[src/rtl/dmem_arb_pkg.sv]
// Shared types and constants for the data-memory arbiter.
// Holds the FSM state enum, word geometry and requester IDs.
package dmem_arb_pkg;

  localparam int BPW = 4;

  localparam logic REQ_CPU = 1'b0;
  localparam logic REQ_DBG = 1'b1;

  typedef enum logic [1:0] {
    IDLE,
    XFER,
    ACK
  } arb_state_t;

endpackage

[src/rtl/dmem_arbiter_rr_arb2.sv]
// Two-way round-robin picker with its own last-grant register.
// Ports: req[1:0], grant_en in; win, any_req out.
module rr_arb2 (
  input  logic       clk,
  input  logic       rst_n,
  input  logic [1:0] req,
  input  logic       grant_en,
  output logic       win,
  output logic       any_req
);

  // Reset value 1 lets requester 0 win the first tie.
  logic last;

  assign any_req = |req;
  assign win     = (&req) ? ~last : req[1];

  always_ff @(posedge clk or negedge rst_n) begin
    if (!rst_n) begin
      last <= 1'b1;
    end else if (grant_en && any_req) begin
      last <= win;
    end
  end

endmodule

[src/rtl/dmem_arbiter.sv]
// Shares a byte-wide data memory between CPU (0) and debug (1) ports.
// Ports: two req/we/addr/wdata/ack sets, rdata, busy, memory pins.
module dmem_arbiter
  import dmem_arb_pkg::*;
#(
  parameter int ADDR_W = 5
) (
  input  logic              clk_i,
  input  logic              rst_n_i,
  input  logic              req0_i,
  input  logic              we0_i,
  input  logic [31:0]       addr0_i,
  input  logic [31:0]       wdata0_i,
  input  logic              req1_i,
  input  logic              we1_i,
  input  logic [31:0]       addr1_i,
  input  logic [31:0]       wdata1_i,
  output logic              ack0_o,
  output logic              ack1_o,
  output logic [31:0]       rdata_o,
  output logic              busy_o,
  output logic              mem_we_o,
  output logic [ADDR_W-1:0] mem_addr_o,
  output logic [7:0]        mem_wdata_o,
  input  logic [7:0]        mem_rdata_i
);

  localparam int WA_W = ADDR_W - 2;

  arb_state_t      state;
  arb_state_t      state_nxt;
  logic [1:0]      beat;
  logic            win_q;
  logic            we_q;
  logic [WA_W-1:0] wa_q;
  logic [31:0]     wd_q;
  logic [31:0]     rdata_q;

  logic            pick;
  logic            any_req;
  logic            sel_we;
  logic [WA_W-1:0] sel_wa;
  logic [31:0]     sel_wd;
  logic            unused_bits;

  // Byte offset and bits above the memory size are dropped,
  // which gives the modulo wrap of the word address.
  assign unused_bits = ^{addr0_i[31:ADDR_W], addr0_i[1:0],
                         addr1_i[31:ADDR_W], addr1_i[1:0]};

  rr_arb2 u_rr (
    .clk      (clk_i),
    .rst_n    (rst_n_i),
    .req      ({req1_i, req0_i}),
    .grant_en (state == IDLE),
    .win      (pick),
    .any_req  (any_req)
  );

  assign sel_we = pick ? we1_i : we0_i;
  assign sel_wa = pick ? addr1_i[ADDR_W-1:2] : addr0_i[ADDR_W-1:2];
  assign sel_wd = pick ? wdata1_i : wdata0_i;

  always_ff @(posedge clk_i or negedge rst_n_i) begin
    if (!rst_n_i) begin
      state   <= IDLE;
      beat    <= '0;
      win_q   <= 1'b0;
      we_q    <= 1'b0;
      wa_q    <= '0;
      wd_q    <= '0;
      rdata_q <= '0;
    end else begin
      state <= state_nxt;
      unique case (state)
        IDLE: begin
          if (any_req) begin
            win_q <= pick;
            we_q  <= sel_we;
            wa_q  <= sel_wa;
            wd_q  <= sel_wd;
            beat  <= '0;
          end
        end
        XFER: begin
          // Little-endian assembly: beat k fills byte lane k.
          if (!we_q) begin
            rdata_q[{beat, 3'b000} +: 8] <= mem_rdata_i;
          end
          beat <= beat + 2'd1;
        end
        default: begin
        end
      endcase
    end
  end

  always_comb begin
    state_nxt   = state;
    mem_we_o    = 1'b0;
    mem_addr_o  = '0;
    mem_wdata_o = '0;
    ack0_o      = 1'b0;
    ack1_o      = 1'b0;
    unique case (state)
      IDLE: begin
        if (any_req) begin
          state_nxt = XFER;
        end
      end
      XFER: begin
        mem_we_o    = we_q;
        mem_addr_o  = {wa_q, beat};
        mem_wdata_o = wd_q[{beat, 3'b000} +: 8];
        if (beat == 2'(BPW - 1)) begin
          state_nxt = ACK;
        end
      end
      ACK: begin
        ack0_o    = (win_q == REQ_CPU);
        ack1_o    = (win_q == REQ_DBG);
        state_nxt = IDLE;
      end
      default: begin
        state_nxt = IDLE;
      end
    endcase
  end

  assign busy_o  = (state != IDLE);
  assign rdata_o = rdata_q;

endmodule
[config.mk]
export PLATFORM = asap7
export DESIGN_NAME = dmem_arbiter
export DESIGN_NICKNAME = d
export VERILOG_FILES = /design/src/rtl/dmem_arb_pkg.sv /design/src/rtl/dmem_arbiter_rr_arb2.sv /design/src/rtl/dmem_arbiter.sv
export SDC_FILE = /design/constraint.sdc
export NUM_CORES = 1
export LEC_CHECK = 0
export BUFFER_PORTS_ARGS = -buffer_cell BUFx2_ASAP7_75t_R
export CAP_MARGIN = 20
export CELL_PAD_IN_SITES_DETAIL_PLACEMENT = 0
export CELL_PAD_IN_SITES_GLOBAL_PLACEMENT = 1
export CORE_MARGIN = 1
export CORE_UTILIZATION = 41
export CORNER = BC
export CTS_CLUSTER_SIZE = 16
export DETAILED_ROUTE_END_ITERATION = 8
export PLACE_DENSITY_LB_ADDON = 0.2
export SLEW_MARGIN = 20
export SYNTH_ARGS = -nofsm -noshare
export SYNTH_HDL_FRONTEND = slang
export SYNTH_SLANG_ARGS = --single-unit
[constraint.sdc]
# times in ps, capacitances in fF
create_clock -name clk_i -period 450 [get_ports clk_i]
set_clock_uncertainty 10 [all_clocks]
set_input_delay 90 -clock clk_i [delete_from_list [all_inputs] [get_ports clk_i]]
set_output_delay 90 -clock clk_i [all_outputs]
set_load 10 [all_outputs]
=== Word-level counts from Yosys, hierarchy flattened ===
Cells that the tools add are included.

* Flip-flop bits (word level): 74
* Input port bits: 142
* Output and inout bits: 49
* Logic and storage cells: 46

* Add/subtract/negate cells: 2
* Equality and inequality tests: 5
* Shifts and indexed selects: 3
* Multiplexer cells: 15
* Bitwise operators: 3
* Reductions and logical operators: 10

{| class="wikitable"
|+ Operators with widths
! operator !! count
|-
| bitwise mux 32 bit || 1
|-
| 2-to-1 mux 32 bit || 1
|-
| variable shift 8 x 7 -> 32 bit, first input constant || 1
|-
| variable part select 32 x 6 -> 8 bit || 1
|-
| variable part select 8 x 7 -> 32 bit || 1
|-
| AND reduction 2 bit || 5
|-
| 2-to-1 mux 8 bit || 1
|-
| case mux 2 bit (2 select lines) || 2
|-
| negation 5 -> 7 bit || 1
|-
| 2-to-1 mux 2 bit || 3
|-
| 2-to-1 mux 1 bit || 5
|-
| 2-to-1 mux 5 bit || 1
|-
| == test 2 bit, second input constant || 2
|-
| != test 2 bit, second input constant || 2
|-
| nonzero test 2 bit || 2
|-
| 2-to-1 mux 3 bit || 1
|-
| NOT 1 bit || 3
|-
| adder 2 x 1 -> 2 bit, second input constant || 1
|-
| == test 2 x 1 -> 1 bit, second input constant || 1
|-
| zero test 2 bit || 1
|-
| OR reduction 2 bit || 1
|-
| logical AND 1 bit || 1
|}

=== Longest topological paths before layout ===
Gate-level depths: netlist of run 1.

* Word-level depth: 3
* Mapped depth: 7
* Gate-level depth less buffers: 4

=== Modules after synthesis ===
A second synthesis of run 1 with hierarchy kept.

* Cell total of the unflattened synthesis: 445
* Area, all modules: 60.011 sq um

{| class="wikitable"
|+ Modules (own cells, without submodules)
! module !! times used !! cells each !! area each (sq um) !! sequential area each (sq um)
|-
| dmem_arbiter || 1 || 437 || 59.064 || 27.673
|-
| rr_arb2 || 1 || 8 || 0.948 || 0.379
|}

=== Worst setup path before layout of run 1 ===
No wires, ideal clock.

* Kind: register -> output
* Start point: reg beat[0]
* End point: out mem_wdata_o[2]
* Arrival: 147.0 ps
* Data required time: 350.0 ps
* Path slack: 203.0 ps
* Stages on the path, launching flop included: 6
* Path buffers: 2
* Cells stage by stage: DFFASRHQNx1 -> BUFx6f -> BUFx2 -> NAND2x1 -> OA211x2 -> OA21x2

* Word-level cells in the longest chain between the ends: 2

{| class="wikitable"
|+ RTL lines
! what !! line !! source
|-
| from (decl) || dmem_arbiter.sv:32 || <nowiki>logic [1:0] beat;</nowiki>
|-
| from (signal assigned) || dmem_arbiter.sv:90 || <nowiki>beat <= beat + 2'd1;</nowiki>
|-
| variable part select 32 x 6 -> 8 bit || dmem_arbiter.sv:114 || <nowiki>mem_wdata_o = wd_q[{beat, 3'b000} +: 8];</nowiki>
|-
| 2-to-1 mux 8 bit || dmem_arbiter.sv:105 || <nowiki>unique case (state)</nowiki>
|-
| to (decl) || dmem_arbiter.sv:24 || <nowiki>output logic [7:0] mem_wdata_o,</nowiki>
|}

Every way passes these cells.

=== Final worst setup path of run 1 ===
Same ends and word-level chain as after synthesis.

==> metrics.md, run 1 <==
| Metric | Value |
|---|---|
| Input/output buffers | `~130` |
| Placeable Area | `~140 um2` |
| Critical-path top delay cell | `DFFASRHQNx1` |
| Hold Path Depth | `1` |
| Average wire per standard cell | `1.92 um` |
| Total grt overflow | `0` |
| CTS Buf Count | `9` |
| Area of the mapped netlist | `around 60 um2` |
| Vias in the first global route | `between 4000 and 5000` |
| Leak Pwr | `between 0.03 and 0.04 uW` |
| Setup Fix Bufs, Post-CTS | `0` |
| Detailed Place HPWL | `985 um` |
| Peak VDD IR | `4.17 mV` |
| Crit-path max FO | `22` |
| Crit Path Class | `register to output port` |
| Status | `completed` |
| M2 wire length | `roughly 530 um` |
| Global-route wire length before repair | `about 2.1 mm` |
| FMAX | `between 2000 and 3000 MHz` |
| Root buffer cell | `BUFx4` |
| Share of cells above drive strength 1 | `roughly two fifths` |
| Layout Nets | `between 700 and 800` |
| Latest clock arrival within the worst-skew pair | `between 40 and 50 ps` |
| Synth warn | `1` |
| Worst EP arrival | `roughly 260 ps` |
| Final ANT Viol Nets | `0` |
| Critical Path Source Type | `register` |
| Diode count | `0` |
| PwrDens | `around 24000 mW/mm2` |
| Total power | `1810 uW` |
| Final Cycle Share | `79.8%` |
| Reg clk slew, reported paths | `~17 ps` |
| Clock tree buffer depth | `2` |
| Crit-path cells | `BUFx3, NAND2x1, OA211x2, OA21x2, BUFx2` |
| Setup violations, final | `0` |
| R2R depth | `4` |
| Die area | `196 um2` |
| Slew Viols, Final | `0` |
| Initial Util | `a little over two fifths` |
| Row cnt | `44` |
| Worst Max-Slew Pin Slew | `186 ps` |
| First-pass detailed-route iteration total | `4` |
| Largest net degree at the start of global routing | `between 50 and 60` |
| Initial DRC Count | `78` |
| Final WL | `around 1.3 mm` |
| Uppermost layer routed | `M5` |
| #FFs+latches synth | `74` |
| Routed wl M3 | `between 500 and 600 um` |
| Setup TNS | `0 ps` |
| Crit end category | `output port` |
| Critical Path Max Stage Delay | `84 ps` |
| Die Wd | `around 14 um` |
| Via/cell ratio | `around 6.4` |
| Routed wl M4 | `112 um` |
| HP Class | `register to register` |
| WP data required | `between 300 and 400 ps` |
| Slew margin rel. | `a little over two fifths` |
| Post-CTS Hold Buffers | `0` |
| GRT Overall Usage | `~8.4%` |
| Area grow syn2layout | `25.2%` |
| Cts repair resizes | `0` |
| CTS sink count | `74` |
| Seq/Total Area, Yosys | `47.5%` |
| Unrepaired setup endpoints after global routing | `no` |
| Library cells used by synthesis | `24` |
| I/O Pins | `about 190` |
| Synthesized instance count | `around 400` |
| Final RePlAce weighted congestion | `approximately 0.54` |
| DR vias | `~4400` |
| CTS tree | `done` |
| Mapped Avg Cell Area | `between 0.1 and 0.15 um2` |
| MaxCap Viol Count | `0` |
| Tmin final | `359 ps` |
| Drc violations | `0` |
| Final hold vios | `0` |
| H-tree levels | `3` |
| Util after Layout | `52.2%` |
| Die Ht | `around 14 um` |
==> synthesized netlist by cell type <==
master	count	area, um2
OA211x2	16	1.87
DFFASRHQNx1	74	28.1
NAND2x1	69	6.04
OR2x2	1	0.0875
INVx1	55	2.41
BUFx2	15	1.09
AND2x2	21	1.84
OR3x1	4	0.350
AOI21x1	19	2.22
NOR2x1	4	0.350
BUFx6f	7	1.02
AND3x1	5	0.437
INVx2	2	0.117
OAI21x1	3	0.350
OA22x2	17	2.48
AO21x1	20	1.75
TIEHIx1	1	0.0437
OR5x1	1	0.117
AOI22x1	19	2.77
BUFx3	7	0.612
OAI22x1	1	0.146
OA21x2	43	4.39
BUFx12f	1	0.262
OR4x1	3	0.306
==> cells by family (layout without fill, tap and decap cells) <==
logic type | Yosys count | after routing | share of synthesized area, %
flops | 74 | 74 | 47.5
simple gates | 108 | 108 | 16.1
buf+inv | 87 | 209 | 9.33
other cells | 1 | 74 | 0.0740
compound gates | 138 | 138 | 27.0
==> per-layer routing <==
metal	GRT usage [%]	up-vias
M4	3.01	96
M6	0	0
M2	19.8	2384
M5	4.97	0
M3	14.3	254
M1	-	1655
M7	0	-
==> through the flow <==
step           cell area (um2)  hold WS [ps]  setup WS (ps)  cells
6_report                  74.0          30.0           90.8    691
5_1_grt                   74.0          31.4           83.5    691
4_1_cts                   74.0          30.3           91.9    691
3_5_place_dp              71.9          30.1            144    676
3_3_place_gp              71.9          29.8            145    676
2_1_floorplan             62.3          28.5            203    481
==> worst paths after layout <==
kind                          from             end  slack, ps
max                        beat[0]  mem_wdata_o[2]         91
min                        wd_q[0]         wd_q[0]         30
max reg2reg                beat[0]     rdata_o[30]        198
min reg2reg                wd_q[0]         wd_q[0]         30
max in group asynchronous  rst_n_i        wd_q[17]        280
min in group asynchronous  rst_n_i         wd_q[8]         61
==> report_power, final <==
part           switching [uW]  internal [uW]
Combinational             649            402
Sequential                109            448
Clock                    82.7            115
==> flip-flops by register name, summed over array words and instances (netlist names) <==
register   count
state          2
beat           2
we_q           1
wa_q           3
wd_q          32
win_q          1
u_rr.last      1
rdata_o       32
==> area by class of cell <==
cell class,count,area [um2]
fill,816,67.8
sequential,74,28.1
multi-input combinational,246,25.5
timing repair buffer,137,10.1
tie,74,3.24
tap,88,2.57
inverter,57,2.52
clock buffer,15,2.04
==> layout by cell type, fill, tap and decap left out, drive strengths merged <==
master / instances
AND2: 21
AND3: 5
AO21: 20
AOI21: 19
AOI22: 19
BUF: 152
DFFASRHQN: 74
INV: 57
NAND2: 69
NOR2: 4
OA21: 43
OA211: 16
OA22: 17
OAI21: 3
OAI22: 1
OR2: 1
OR3: 4
OR4: 3
OR5: 1
TIEHI: 74
==> worst max-delay path, delay by kind of cell, from the launching register on <==
| family | cells | cell delay (ps) |
|---|---|---|
| AOI/OAI and AO/OA | 2 | 45 |
| buffers and inverters | 2 | 66 |
| DFF | 1 | 84 |
| and+or+nand+nor | 1 | 9 |
Power figures use the tool's default switching activity.
==> run 2: changes to the inputs <==
--- a/config.mk
+++ b/config.mk
@@ -10,7 +10,7 @@
 export CELL_PAD_IN_SITES_DETAIL_PLACEMENT = 0
 export CELL_PAD_IN_SITES_GLOBAL_PLACEMENT = 1
 export CORE_MARGIN = 1
-export CORE_UTILIZATION = 41
+export CORE_UTILIZATION = 35
 export CORNER = BC
 export CTS_CLUSTER_SIZE = 16
 export DETAILED_ROUTE_END_ITERATION = 8
==> constraint.sdc (replaced) <==
# times in ps, capacitances in fF
create_clock -name clk_i -period 330 [get_ports clk_i]
set_clock_uncertainty 10 [all_clocks]
set_input_delay 66 -clock clk_i [delete_from_list [all_inputs] [get_ports clk_i]]
set_output_delay 66 -clock clk_i [all_outputs]
set_load 10 [all_outputs]
==> metrics.md, run 2 (synthesized netlist as in run 1, its figures left out) <==
| Metric | Value |
|---|---|
| Status | `completed (unchanged)` |
| HP Class | `primary input to register (was register to register)` |
| R2R setup slack | `86 ps (was 198 ps)` |
| PnR worst setup slack | `25.4 ps (was 90.8 ps)` |
| Setup Fix Bufs, Post-CTS | `0 (unchanged)` |
| Final ANT Viol Nets | `0 (unchanged)` |
| Most frequent cells in the layout | `BUFx2 (132), DFFASRHQNx1 (74), TIEHIx1 (74), NAND2x1 (69), INVx1 (55) (was BUFx2 (133), DFFASRHQNx1 (74), TIEHIx1 (74), NAND2x1 (69), INVx1 (55))` |
| Unrepaired setup endpoints after global routing | `no (unchanged)` |
| Final WL | `1.41 mm (was 1.33 mm)` |
| Detailed Place HPWL | `1.04 mm (was 985 um)` |
| Critical Path Source Type | `register (unchanged)` |
| Total grt overflow | `0 (unchanged)` |
| Crit end category | `output port (unchanged)` |
| Non-Filler Instances | `698 (was 691)` |
| Final Cycle Share | `between 90 and 100%` |
| Global-route wire length before repair | `2.20 mm (was 2.07 mm)` |
| Uppermost layer routed | `M5 (unchanged)` |
| Largest net degree at the start of global routing | `43 (was 51)` |
| Critical-path top delay cell | `DFFASRHQNx1 (unchanged)` |
| Leak Pwr | `0.0344 uW (was 0.0343 uW)` |
| Latest clock arrival within the worst-skew pair | `47 ps (was 46 ps)` |
| Area grow syn2layout | `25.6% (was 25.2%)` |
| Crit Path Class | `register to output port (unchanged)` |
| Reg clk slew, reported paths | `17 ps (about the same)` |
| Post-CTS Hold Buffers | `0 (unchanged)` |
| Crit-path cells | `INVx1, AND2x2, OA21x2, BUFx2 (was BUFx3, NAND2x1, OA211x2, OA21x2, BUFx2)` |
| Routed wl M4 | `120 um (was 112 um)` |
| Setup violations, final | `0 (unchanged)` |
| Slew Viols, Final | `0 (unchanged)` |
| Root buffer cell | `BUFx4 (unchanged)` |
| Hold Path Depth | `3 (was 1)` |
| Initial DRC Count | `96 (was 78)` |
| Commonest non-fill, non-tap cell in the layout | `BUFx2 (unchanged)` |
| First-pass detailed-route iteration total | `2 (was 4)` |
| WP data required | `254 ps (was 350 ps)` |
| Peak VDD IR | `5.47 mV (was 4.17 mV)` |
| CTS Buf Count | `9 (unchanged)` |
| Layout Nets | `743 (was 741)` |
| MaxCap Viol Count | `0 (unchanged)` |
| M2 wire length | `556 um (was 534 um)` |
| CTS sink count | `74 (unchanged)` |
| Final RePlAce weighted congestion | `0.549 (was 0.535)` |
| Die Wd | `15.0 um (was 14.0 um)` |
| Input/output buffers | `132 (unchanged)` |
| I/O Pins | `191 (unchanged)` |
| Post-Place Cells | `684 (was 676)` |
| Hold_ws | `23.4 ps (was 30.0 ps)` |
| Pre-CTS setup slack | `78.6 ps (was 144 ps)` |
| Worst EP arrival | `229 ps (was 259 ps)` |
| Cts repair resizes | `0 (unchanged)` |
| Drc violations | `0 (unchanged)` |
| Setup TNS | `0 ps (unchanged)` |
| Initial Util | `35.9% (was 41.7%)` |
| Vias in the first global route | `4296 (was 4260)` |
| CTS tree | `done (unchanged)` |
| GRT Overall Usage | `7.79% (was 8.44%)` |
| Die Ht | `15.0 um (was 14.0 um)` |
| Share of cells above drive strength 1 | `41.9% (was 41.8%)` |
| H-tree levels | `3 (unchanged)` |
| Routed wl M3 | `625 um (was 576 um)` |
| Crit-path max FO | `11 (was 22)` |
| PwrDens | `33000 mW/mm2 (was 24400 mW/mm2)` |
| Via/cell ratio | `6.35 (about the same)` |
| Row cnt | `47 (was 44)` |
| Diode count | `0 (unchanged)` |
| FMAX | `approximately 3300 MHz` |
| R2R depth | `5 (was 4)` |
| Critical Path Max Stage Delay | `68 ps (was 84 ps)` |
| Placeable Area | `164 um2 (was 142 um2)` |
| Average wire per standard cell | `2.01 um (was 1.92 um)` |
| Clock tree buffer depth | `2 (unchanged)` |
| Worst Max-Slew Pin Slew | `144 ps (was 186 ps)` |
| Die area | `225 um2 (was 196 um2)` |
| Slew margin rel. | `54.9% (was 41.8%)` |
| DR vias | `4429 (was 4389)` |
| Tmin final | `~300 ps` |
| Final hold vios | `0 (unchanged)` |
[run 2: cell types whose count changed in the layout (fill, tap and decap cells not counted)]
cell and change:
BUFx6f +2, BUFx12 -1, BUFx2 -1, INVx3 +1
[run 2: cell type report]
cell class	count	area, um2
multi-input cells	246	25.5
clock inverters	1	0.0729
inverters	57	2.52
clock buffers	13	1.74
well taps	94	2.74
flip-flops and latches	74	28.1
fillers	921	90.3
repair buffers	139	10.4
tie cells	74	3.24
[run 2: per-layer routing]
layer	up-vias	global-route usage [%]
M3	272	13.9
M6	0	0
M4	93	3.08
M1	1658	-
M7	-	0
M2	2406	17.4
M5	0	4.34
[run 2: critical path: cells and delay by family, from the launching register on]
kind                   cells  cell delay (ps)
buffers and inverters      2               57
DFF                        1               68
and+or+nand+nor            1               32
AOI/OAI and AO/OA          1               20
[run 2: power breakdown]
part           total (uW)  internal [uW]  switching [uW]  leakage (uW)
sequential            738            610             128       0.00897
combinational        1460            548             915        0.0239
clock                 248            134             114       0.00149
total                2450           1290            1160        0.0344
[run 2: final timing paths]
kind,end,from
worst min register to register,wa_q[0],wa_q[0]
min in group asynchronous,rdata_o[14],rst_n_i
worst max-delay path,mem_wdata_o[7],state[0]
max in group asynchronous,rdata_o[15],rst_n_i
worst max register to register,rdata_o[30],beat[0]
worst min-delay path,wd_q[1],wdata1_i[1]
[run 2: metrics by stage]
stage	power, uW	area, um2	utilization (%)
detailed placement	2210	72.4	44.0
floorplan	1980	62.3	-
global route	2530	74.2	45.1
finish	2450	74.2	45.1
CTS	2460	74.2	45.1
global placement	2210	72.4	44.0
==> run 3: changes to the inputs <==
--- a/config.mk
+++ b/config.mk
@@ -7,7 +7,7 @@
 export LEC_CHECK = 0
 export BUFFER_PORTS_ARGS = -buffer_cell BUFx2_ASAP7_75t_R
 export CAP_MARGIN = 20
-export CELL_PAD_IN_SITES_DETAIL_PLACEMENT = 0
+export CELL_PAD_IN_SITES_DETAIL_PLACEMENT = 1
 export CELL_PAD_IN_SITES_GLOBAL_PLACEMENT = 1
 export CORE_MARGIN = 1
 export CORE_UTILIZATION = 35
==> metrics.md, run 3 (synthesized netlist as in run 1, its figures left out) <==
| Metric | Value |
|---|---|
| Placed Area | `72.4 um2 (unchanged)` |
| Diode count | `0 (unchanged)` |
| FMAX | `3290 MHz (was 3280 MHz)` |
| PwrDens | `32800 mW/mm2 (was 33000 mW/mm2)` |
| HP Class | `primary input to register (unchanged)` |
| Initial Util | `35.9% (unchanged)` |
| Root buffer cell | `BUFx4 (unchanged)` |
| Worst Hold Path EP | `wd_q[1] (unchanged)` |
| Hold Path Depth | `3 (unchanged)` |
| Commonest non-fill, non-tap cell in the layout | `BUFx2 (unchanged)` |
| Total grt overflow | `0 (unchanged)` |
| CTS sink count | `74 (unchanged)` |
| Crit end category | `output port (unchanged)` |
| DR vias | `4392 (was 4429)` |
| Layout Nets | `743 (unchanged)` |
| Average wire per standard cell | `2.11 um (was 2.01 um)` |
| Final hold vios | `0 (unchanged)` |
| Hold_ws | `22.8 ps (was 23.4 ps)` |
| Most frequent cells in the layout | `BUFx2 (132), DFFASRHQNx1 (74), TIEHIx1 (74), NAND2x1 (69), INVx1 (55) (unchanged)` |
| R2r startpoint | `beat[0] (unchanged)` |
| Latest clock arrival within the worst-skew pair | `47 ps (about the same)` |
| Detailed Place HPWL | `1.10 mm (was 1.04 mm)` |
| R2R depth | `5 (unchanged)` |
| Routed wl M3 | `682 um (was 625 um)` |
| Peak VDD IR | `5.44 mV (was 5.47 mV)` |
| Crit Path Class | `register to output port (unchanged)` |
| Slew Viols, Final | `0 (unchanged)` |
| CTS tree | `done (unchanged)` |
| Largest net degree at the start of global routing | `43 (unchanged)` |
| Global-route wire length before repair | `2.31 mm (was 2.20 mm)` |
| Final Cycle Share | `92.2% (was 92.3%)` |
| GRT Overall Usage | `8.14% (was 7.79%)` |
| Die Wd | `15.0 um (unchanged)` |
| Uppermost layer routed | `M5 (unchanged)` |
| Tmin final | `304 ps (was 305 ps)` |
| Routed wl M4 | `132 um (was 120 um)` |
| Row cnt | `47 (unchanged)` |
| H-tree levels | `3 (unchanged)` |
| Leak Pwr | `0.0341 uW (was 0.0344 uW)` |
| Worst EP arrival | `228 ps (was 229 ps)` |
| Reg clk slew, reported paths | `18 ps (was 17 ps)` |
| Vias in the first global route | `4504 (was 4296)` |
| Worst Max-Slew Pin Slew | `146 ps (was 144 ps)` |
| Setup Fix Bufs, Post-CTS | `0 (unchanged)` |
| Final RePlAce weighted congestion | `0.549 (unchanged)` |
| M2 wire length | `565 um (was 556 um)` |
| Post-CTS Hold Buffers | `0 (unchanged)` |
| Drc violations | `0 (unchanged)` |
| Cts repair resizes | `0 (unchanged)` |
| Unrepaired setup endpoints after global routing | `no (unchanged)` |
| Hold_sp | `wdata0_i[1] (was wdata1_i[1])` |
| Status | `completed (unchanged)` |
| Die Ht | `15.0 um (unchanged)` |
| Worst r2r dst | `rdata_o[23] (was rdata_o[30])` |
| WP data required | `254 ps (about the same)` |
| Setup violations, final | `0 (unchanged)` |
| First-pass detailed-route iteration total | `4 (was 2)` |
| Crit-path max FO | `11 (unchanged)` |
| Final ANT Viol Nets | `0 (unchanged)` |
| Final instance area | `74.0 um2 (was 74.2 um2)` |
| Slew margin rel. | `54.3% (was 54.9%)` |
| R2R setup slack | `86 ps (about the same)` |
| I/O Pins | `191 (unchanged)` |
| Critical Path Source Type | `register (unchanged)` |
| Area grow syn2layout | `25.3% (was 25.6%)` |
| Setup TNS | `0 ps (unchanged)` |
| Input/output buffers | `132 (unchanged)` |
| Via/cell ratio | `6.28 (was 6.35)` |
| Share of cells above drive strength 1 | `42.0% (was 41.9%)` |
| Final WL | `1.48 mm (was 1.41 mm)` |
| Initial DRC Count | `126 (was 96)` |
| MaxCap Viol Count | `0 (unchanged)` |
| Die area | `225 um2 (unchanged)` |
| Placeable Area | `164 um2 (unchanged)` |
| Crit. Startpoint | `state[0] (unchanged)` |
| Fillers | `1113 (was 921)` |
| Clock tree buffer depth | `2 (unchanged)` |
| CTS Buf Count | `9 (unchanged)` |
## run 3: changes by cell type in the layout (fill, tap and decap cells not counted), sizes merged
cell / change
INV: +3
BUF: -2
## run 3: where the power goes
| group | leakage (uW) | switching (uW) | internal [uW] |
|---|---|---|---|
| sequential | 0.00897 | 128 | 610 |
| clock | 0.00128 | 122 | 106 |
| combinational | 0.0239 | 915 | 548 |
| total | 0.0341 | 1160 | 1260 |
## run 3: layout make-up
class | instances | area [um2] | share of cell area (%)
flip-flops and latches | 74 | 28.1 | 37.9
multi-input cells | 246 | 25.5 | 34.4
repair buffers | 139 | 10.4 | 14.0
tie cells | 74 | 3.24 | 4.37
well taps | 94 | 2.74 | 3.70
inverters | 57 | 2.52 | 3.41
clock buffers | 11 | 1.33 | 1.79
clock inverters | 4 | 0.306 | 0.414
## run 3: critical path: stages (launching register included)
cell	delay, ps
DFFASRHQNx1	69
INVx1	32
AND2x2	32
OA21x2	20
BUFx2	26
## run 3: how the worst max path moves through the flow
stage	endpoint	slack, ps	depth (start not counted)
6_report	mem_wdata_o[7]	26	4
5_1_grt	mem_wdata_o[3]	15	4
4_1_cts	mem_wdata_o[3]	24	4
3_5_place_dp	mem_wdata_o[7]	79	4
3_3_place_gp	mem_wdata_o[3]	80	4
2_1_floorplan	mem_wdata_o[2]	107	5
## run 3: per-layer routing
layer  track usage, %  vias up
M3               15.3      257
M4               3.11       94
M6                  0        0
M2               17.8     2382
M5               3.85        0
M7                  0        -
M1                  -     1659
## run 3: metrics by stage
step	instances	utilization, %	total power [uW]	setup slack, ps
after floorplan	481	-	1980	107
after global routing	699	45.0	2510	14.9
after detailed placement	684	44.0	2220	78.8
after CTS	699	45.0	2450	24.4
after global placement	684	44.0	2210	79.6
final	699	45.0	2430	25.8
